[src/rtl/axis_upsize_md_if.sv]
// AXI-stream interface shared by the narrow and wide sides of axis_upsize_md.
// Both sides run on the block clock through aclk.
interface axi_stream_inf #(
  parameter int DSIZE = 8
) (
  input logic aclk
);
  localparam int KSIZE = (DSIZE + 7) / 8;

  logic [DSIZE-1:0] tdata;
  logic             tvalid;
  logic             tready;
  logic             tlast;
  logic [KSIZE-1:0] tkeep;
  logic             tuser;

  modport master (
    input  aclk,
    input  tready,
    output tdata, tvalid, tlast, tkeep, tuser
  );

  modport slaver (
    input  aclk,
    input  tdata, tvalid, tlast, tkeep, tuser,
    output tready
  );
endinterface

[src/rtl/axis_upsize_md.sv]
// axis_upsize_md: packs RATIO narrow beats into one wide AXI-stream beat.
// tlast flushes a partial word with the unwritten lanes zeroed.
// Optional feature macro: AXIS_UPSIZE_PKT_CNT_EN (16-bit packet counter on
// pkt_cnt; when undefined pkt_cnt is tied to zero).

// One lane of the accumulator. POS is the lane's position in arrival order,
// so MSB_FIRST only changes which physical lane each instance sits on.
module axis_upsize_md_lane #(
  parameter int W   = 8,
  parameter int IW  = 2,
  parameter int POS = 0
) (
  input  logic [IW-1:0] idx_i,
  input  logic          wr_i,
  input  logic [W-1:0]  din_i,
  input  logic [W-1:0]  acc_i,
  output logic [W-1:0]  acc_nxt_o,
  output logic [W-1:0]  word_o
);
  logic hit;
  logic above;

  assign hit   = (idx_i == IW'(POS));
  // Lanes later than the one being written are padding in a flushed word.
  assign above = (idx_i < IW'(POS));

  // Merge the incoming beat into this lane when it is the write target.
  always_comb begin
    acc_nxt_o = acc_i;
    if (wr_i && hit) acc_nxt_o = din_i;
  end

  assign word_o = above ? '0 : acc_nxt_o;
endmodule

module axis_upsize_md #(
  parameter int IDSIZE    = 8,
  parameter int RATIO     = 4,
  parameter bit MSB_FIRST = 1'b0,
  parameter int ODSIZE    = IDSIZE * RATIO,
  parameter int LW        = $clog2(RATIO + 1)
) (
  input  logic              clock,
  input  logic              rst_n,
  axi_stream_inf.slaver     in_inf,
  axi_stream_inf.master     out_inf,
  output logic [LW-1:0]     olanes,
  output logic [ODSIZE-1:0] odata,
  output logic [15:0]       pkt_cnt
);
  localparam int IW = (RATIO > 1) ? $clog2(RATIO) : 1;

  logic [IW-1:0]                 idx_q, idx_d;
  logic [RATIO-1:0][IDSIZE-1:0]  acc_q, acc_d, word_d;
  logic [ODSIZE-1:0]             tdata_q, odata_q;
  logic                          tlast_q, vld_q, vld_d;
  logic [LW-1:0]                 olanes_q;

  logic in_rdy, accept, last_lane, complete, out_hs;

  // The input only stalls when a finished word is still waiting downstream.
  assign in_rdy    = !vld_q || out_inf.tready;
  assign accept    = in_inf.tvalid && in_rdy;
  assign last_lane = (idx_q == IW'(RATIO - 1));
  assign complete  = accept && (last_lane || in_inf.tlast);
  assign out_hs    = vld_q && out_inf.tready;

  // Per-lane merge and padding; physical lane j holds arrival position POS.
  for (genvar j = 0; j < RATIO; j++) begin : g_lane
    localparam int POS = MSB_FIRST ? (RATIO - 1 - j) : j;
    axis_upsize_md_lane #(
      .W   (IDSIZE),
      .IW  (IW),
      .POS (POS)
    ) u_lane (
      .idx_i     (idx_q),
      .wr_i      (accept),
      .din_i     (in_inf.tdata),
      .acc_i     (acc_q[j]),
      .acc_nxt_o (acc_d[j]),
      .word_o    (word_d[j])
    );
  end

  // Lane index and output-valid next state.
  always_comb begin
    idx_d = idx_q;
    vld_d = vld_q;
    if (complete)    idx_d = '0;
    else if (accept) idx_d = idx_q + IW'(1);
    if (complete)    vld_d = 1'b1;
    else if (out_hs) vld_d = 1'b0;
  end

  // Accumulator, output register and departing-word copy.
  always_ff @(posedge clock or negedge rst_n) begin
    if (!rst_n) begin
      idx_q    <= '0;
      acc_q    <= '0;
      vld_q    <= 1'b0;
      tdata_q  <= '0;
      tlast_q  <= 1'b0;
      olanes_q <= '0;
      odata_q  <= '0;
    end else begin
      idx_q <= idx_d;
      vld_q <= vld_d;
      if (complete) begin
        acc_q    <= '0;
        tdata_q  <= word_d;
        tlast_q  <= in_inf.tlast;
        olanes_q <= LW'(idx_q) + LW'(1);
      end else if (accept) begin
        acc_q <= acc_d;
      end
      if (out_hs) odata_q <= tdata_q;
    end
  end

`ifdef AXIS_UPSIZE_PKT_CNT_EN
  logic [15:0] pkt_cnt_q;

  // Count packets as their last wide beat leaves; wraps naturally at 16 bits.
  always_ff @(posedge clock or negedge rst_n) begin
    if (!rst_n)                 pkt_cnt_q <= '0;
    else if (out_hs && tlast_q) pkt_cnt_q <= pkt_cnt_q + 16'd1;
  end

  assign pkt_cnt = pkt_cnt_q;
`else
  assign pkt_cnt = 16'h0000;
`endif

  assign in_inf.tready  = in_rdy;
  assign out_inf.tdata  = tdata_q;
  assign out_inf.tvalid = vld_q;
  assign out_inf.tlast  = tlast_q;
  assign out_inf.tkeep  = '1;
  assign out_inf.tuser  = 1'b0;
  assign olanes         = olanes_q;
  assign odata          = odata_q;
endmodule

[src/flat_wrapper.sv]
// flat-port wrapper written by rule: the top's interface ports become plain ports
module axis_upsize_md_flat 
#(
  parameter int IDSIZE    = 8,
  parameter int RATIO     = 4,
  parameter bit MSB_FIRST = 1'b0,
  parameter int ODSIZE    = IDSIZE * RATIO,
  parameter int LW        = $clog2(RATIO + 1)
)
  (clock, rst_n, olanes, odata, pkt_cnt, aclk, in_inf_tdata, in_inf_tvalid, in_inf_tlast, in_inf_tkeep, in_inf_tuser, in_inf_tready, out_inf_tready, out_inf_tdata, out_inf_tvalid, out_inf_tlast, out_inf_tkeep, out_inf_tuser);
  axi_stream_inf #(.DSIZE(8)) in_inf_i (.aclk(aclk));
  axi_stream_inf #(.DSIZE(32)) out_inf_i (.aclk(aclk));
  input  logic clock;
  input  logic rst_n;
  output logic [LW-1:0] olanes;
  output logic [ODSIZE-1:0] odata;
  output logic [15:0] pkt_cnt;
  input wire logic aclk;
  input wire logic [$bits(in_inf_i.tdata)-1:0] in_inf_tdata;
  input wire logic [$bits(in_inf_i.tvalid)-1:0] in_inf_tvalid;
  input wire logic [$bits(in_inf_i.tlast)-1:0] in_inf_tlast;
  input wire logic [$bits(in_inf_i.tkeep)-1:0] in_inf_tkeep;
  input wire logic [$bits(in_inf_i.tuser)-1:0] in_inf_tuser;
  output wire logic [$bits(in_inf_i.tready)-1:0] in_inf_tready;
  input wire logic [$bits(out_inf_i.tready)-1:0] out_inf_tready;
  output wire logic [$bits(out_inf_i.tdata)-1:0] out_inf_tdata;
  output wire logic [$bits(out_inf_i.tvalid)-1:0] out_inf_tvalid;
  output wire logic [$bits(out_inf_i.tlast)-1:0] out_inf_tlast;
  output wire logic [$bits(out_inf_i.tkeep)-1:0] out_inf_tkeep;
  output wire logic [$bits(out_inf_i.tuser)-1:0] out_inf_tuser;
  assign in_inf_i.tdata = in_inf_tdata;
  assign in_inf_i.tvalid = in_inf_tvalid;
  assign in_inf_i.tlast = in_inf_tlast;
  assign in_inf_i.tkeep = in_inf_tkeep;
  assign in_inf_i.tuser = in_inf_tuser;
  assign in_inf_tready = in_inf_i.tready;
  assign out_inf_i.tready = out_inf_tready;
  assign out_inf_tdata = out_inf_i.tdata;
  assign out_inf_tvalid = out_inf_i.tvalid;
  assign out_inf_tlast = out_inf_i.tlast;
  assign out_inf_tkeep = out_inf_i.tkeep;
  assign out_inf_tuser = out_inf_i.tuser;
  axis_upsize_md #(.IDSIZE(IDSIZE), .RATIO(RATIO), .MSB_FIRST(MSB_FIRST), .ODSIZE(ODSIZE), .LW(LW)) u_core (.clock(clock), .rst_n(rst_n), .in_inf(in_inf_i), .out_inf(out_inf_i), .olanes(olanes), .odata(odata), .pkt_cnt(pkt_cnt));
endmodule
[config.mk]
export PLATFORM = asap7
export DESIGN_NAME = axis_upsize_md_flat
export DESIGN_NICKNAME = d
export VERILOG_FILES = /design/src/rtl/axis_upsize_md_if.sv /design/src/rtl/axis_upsize_md.sv /design/src/flat_wrapper.sv
export SDC_FILE = /design/constraint.sdc
export NUM_CORES = 1
export LEC_CHECK = 0
export BUFFER_PORTS_ARGS = -buffer_cell BUFx2_ASAP7_75t_R
export CAP_MARGIN = 5
export CORE_MARGIN = 2.5
export CORE_UTILIZATION = 34
export CORNER = BC
export CTS_CLUSTER_SIZE = 28
export DETAILED_ROUTE_END_ITERATION = 12
export SETUP_SLACK_MARGIN = 30.0
export SLEW_MARGIN = 10
export SYNTH_ARGS = -nofsm -noshare
export SYNTH_HDL_FRONTEND = slang
export SYNTH_SLANG_ARGS = --single-unit
[constraint.sdc]
# times in ps, capacitances in fF
create_clock -name clock -period 310 [get_ports clock]
set_clock_uncertainty 20 [all_clocks]
set_input_delay 62 -clock clock [delete_from_list [all_inputs] [get_ports clock]]
set_output_delay 62 -clock clock [all_outputs]
set_load 2 [all_outputs]
==> summary.md <==
| Metric | Value |
|---|---|
| Setup crit end kind | `output pin` |
| Cell variety after synth | `26` |
| CP Cell Sequence | `INVx1, BUFx3, BUFx2` |
| # fillers | `992` |
| Die height | `19.0 µm` |
| Clk sinks | `95` |
| Slew Limit Headroom | `6.88%` |
| Initial DRC count | `147` |
| Setup slack after layout | `49.8 ps` |
| Hold Path Class | `in -> async` |
| Post-Synthesis Cell Area | `66.9 µm²` |
| Core ar. | `193 µm²` |
| # diodes | `0` |
| Placed cell areas | `77.4 µm²` |
| Die area | `362 µm²` |
| Slowest stage delay, CP | `48 ps` |
| Clock latency on the worst-skew pair | `50 ps` |
| Total power | `0.00144 W` |
| Finished Core Util | `41.1%` |
| Die width | `19.0 µm` |
| Startpoint class of the critical path | `flop` |
| Setup slack at placement | `44.5 ps` |
| Sequential fraction of the synthesis area | `53.8%` |
| Synth-to-layout area growth | `18.3%` |
| Design area | `79.1 µm²` |
| Hpwl dp | `1150 µm` |
| Least-Margin Pin Slew | `298 ps` |
| XOR/XNOR Fraction of Synth Area | `0%` |
| FF-to-FF End | `u_core.out_inf.tdata[5]$_DFFE_PN0P_` |
| Gr ovfl total | `0` |
| First-pass GRT wire length | `2460 µm` |
| Simple-gate area share of the yosys netlist | `6.13%` |
| Postcts setup bufs | `0` |
| Largest net degree at the start of global routing | `96` |
| Status | `complete, no violations` |
| Max Cap Viol | `0` |
| Share of cells above drive strength 1 | `25.0%` |
| Minimum clock period | `260 ps` |
| Commonest cells after routing, fill and taps aside | `TIEHIx1, INVx1, DFFASRHQNx1` |
| Most common cell after layout, fill and taps aside | `TIEHIx1` |
| Worst R2R Start | `u_core.idx_q[0]$_DFFE_PN0P_` |
| Critical path data arrival time | `178 ps` |
| Fin. Hold Viols | `0` |
| Fmax achieved | `3.84 GHz` |
| Warnings from Yosys | `1` |
| DR WL/cell | `2.20 µm` |
| Worst-path clk slew | `22 ps` |
| Gr usage total | `5.35%` |
| # rows | `51` |
| CP required | `228 ps` |
| Port bufs | `82` |
| Drt drc | `0` |
| Largest family of logic cells by synthesized area | `compound AO/OA/AOI/OAI gates` |
| CTS tree | `done` |
| Register-to-Register Path Depth | `4` |
| CTS Root Buffer Type | `BUFx4` |
| Final Setup Violations | `0` |
| CP max FO | `33` |
| Slowest-stage cell, CP | `DFFASRHQNx1` |
| Peak VDD IR | `2.98 mV` |
| Syn Area/Cell | `0.147 µm²` |
| Antenna Nets Post-Route | `0` |
| Vias in the first global route | `4273` |
| Compound-gate portion of the synthesized area | `27.1%` |
| Leak | `31.6 nW` |
| Worst setup path class | `reg -> out` |
| Top-level I/O count | `107` |
| RSZ-0062 raised after global routing | `false` |
| H-tree depth | `3` |
| Vias | `4660` |
| Ratio of final minimum period to clock period | `83.9%` |
| TritonCTS Buffers | `9` |
| First-pass DRT Iterations | `4` |
| Vias/cell | `6.39` |
| Adder-cell share of the synthesized area | `0.196%` |
| Final Max Slew Viols | `0` |
| Initial Util | `34.7%` |
| Pwr dens | `18300 nW/µm²` |
| Mapped Cells | `455` |
| Setup tns final | `0 ps` |
| Reg2Reg Setup Slack | `51 ps` |
| Final wirelength | `1600 µm` |
| GPL Wtd Cong | `0.531` |
| Post-synthesis register bit count | `95` |
| Final nets | `638` |
| Clock buffer depth | `2` |
| Post-CTS sizing | `0` |
==> repair_timing <==
item,CTS,global route
setup endpoints to repair,0,0
hold buffers,0,1
endpoints found under the hold margin,0,2
==> synthesized netlist by cell type, drive strengths merged <==
library cell  count  area share [%]
INV              96             6.3
DFFASRHQN        95              54
AO21             54             7.1
BUF              50             6.3
OA21             34             5.2
AND3             18             2.4
AO32             17             3.0
AOI21            17             3.0
NOR2             16             2.1
OAI22            16             3.5
AO22             15             2.9
OA22              8             1.7
NAND2             7             1.0
AND2              3            0.39
OAI21             3            0.52
AND4              1            0.15
AOI22             1            0.22
MAJ               1            0.20
OR2               1            0.13
TIEHI             1           0.065
TIELO             1           0.065
==> registers in the layout, summed over array words and instances (netlist names) <==
signal	count
u_core.out_inf.tdata	32
u_core.acc_q	24
u_core.out_inf.tlast	1
u_core.idx_q	2
u_core.out_inf.tvalid	1
u_core.olanes	3
u_core.odata	32
==> metrics by stage <==
step | hold slack [ps] | cells
CTS | 9.88 | 728
global placement | 18.7 | 712
global route | 9.19 | 729
floorplan | 17.1 | 569
detailed placement | 18.8 | 712
finish | 11.0 | 729
==> cells by family after synthesis <==
| kind of cell | count (synthesis) |
|---|---|
| AOI/OAI and AO/OA | 165 |
| buffers and inverters | 146 |
| other | 2 |
| and+or+nand+nor | 46 |
| DFF | 95 |
| adders and majority gates | 1 |
==> worst max path at each step <==
| stage | endpoint | depth (start not counted) | slack [ps] | from |
|---|---|---|---|---|
| 2_1_floorplan | u_core.out_inf.tdata[0]$_DFFE_PN0P_ | 7 | 103 | out_inf_tready |
| 3_3_place_gp | u_core.odata[20]$_DFFE_PN0P_ | 5 | 48 | out_inf_tready |
| 3_5_place_dp | u_core.odata[8]$_DFFE_PN0P_ | 5 | 45 | out_inf_tready |
| 4_1_cts | out_inf_tvalid | 3 | 48 | u_core.out_inf.tvalid$_DFFE_PN0P_ |
| 5_1_grt | u_core.out_inf.tdata[2]$_DFFE_PN0P_ | 4 | 40 | u_core.idx_q[0]$_DFFE_PN0P_ |
| 6_report | out_inf_tvalid | 3 | 50 | u_core.out_inf.tvalid$_DFFE_PN0P_ |
==> cell type report <==
| type | instances | area, µm² | share of cell area (%) |
|---|---|---|---|
| Timing Repair Buffer | 92 | 6.90 | 8.72 |
| Clock buffer | 9 | 0.919 | 1.16 |
| Tie cell | 116 | 5.07 | 6.41 |
| Multi-Input combinational cell | 212 | 22.4 | 28.3 |
| Inverter | 96 | 4.20 | 5.31 |
| Tap cell | 102 | 2.97 | 3.76 |
| Clock inverter | 7 | 0.656 | 0.829 |
| Sequential cell | 95 | 36.0 | 45.5 |
==> per-layer routing <==
metal	vias to the layer above	routed length (µm)	GRT usage, %
M4	75	174	2.20
M6	0	0	0
M5	0	77	2.15
M2	2575	580	11.4
M7	-	0	0
M3	312	771	10.4
M1	1698	-	-
==> critical path, delay by kind of cell, from the launching register on <==
kind | cells | cell delay (ps)
buf+inv | 3 | 77
flops | 1 | 48
==> where the power goes <==
part | internal [W] | switching [W]
registers | 0.000545 | 0.0000601
clock network | 0.0000865 | 0.000174
logic | 0.000267 | 0.000312
Power figures use the tool's default switching activity.
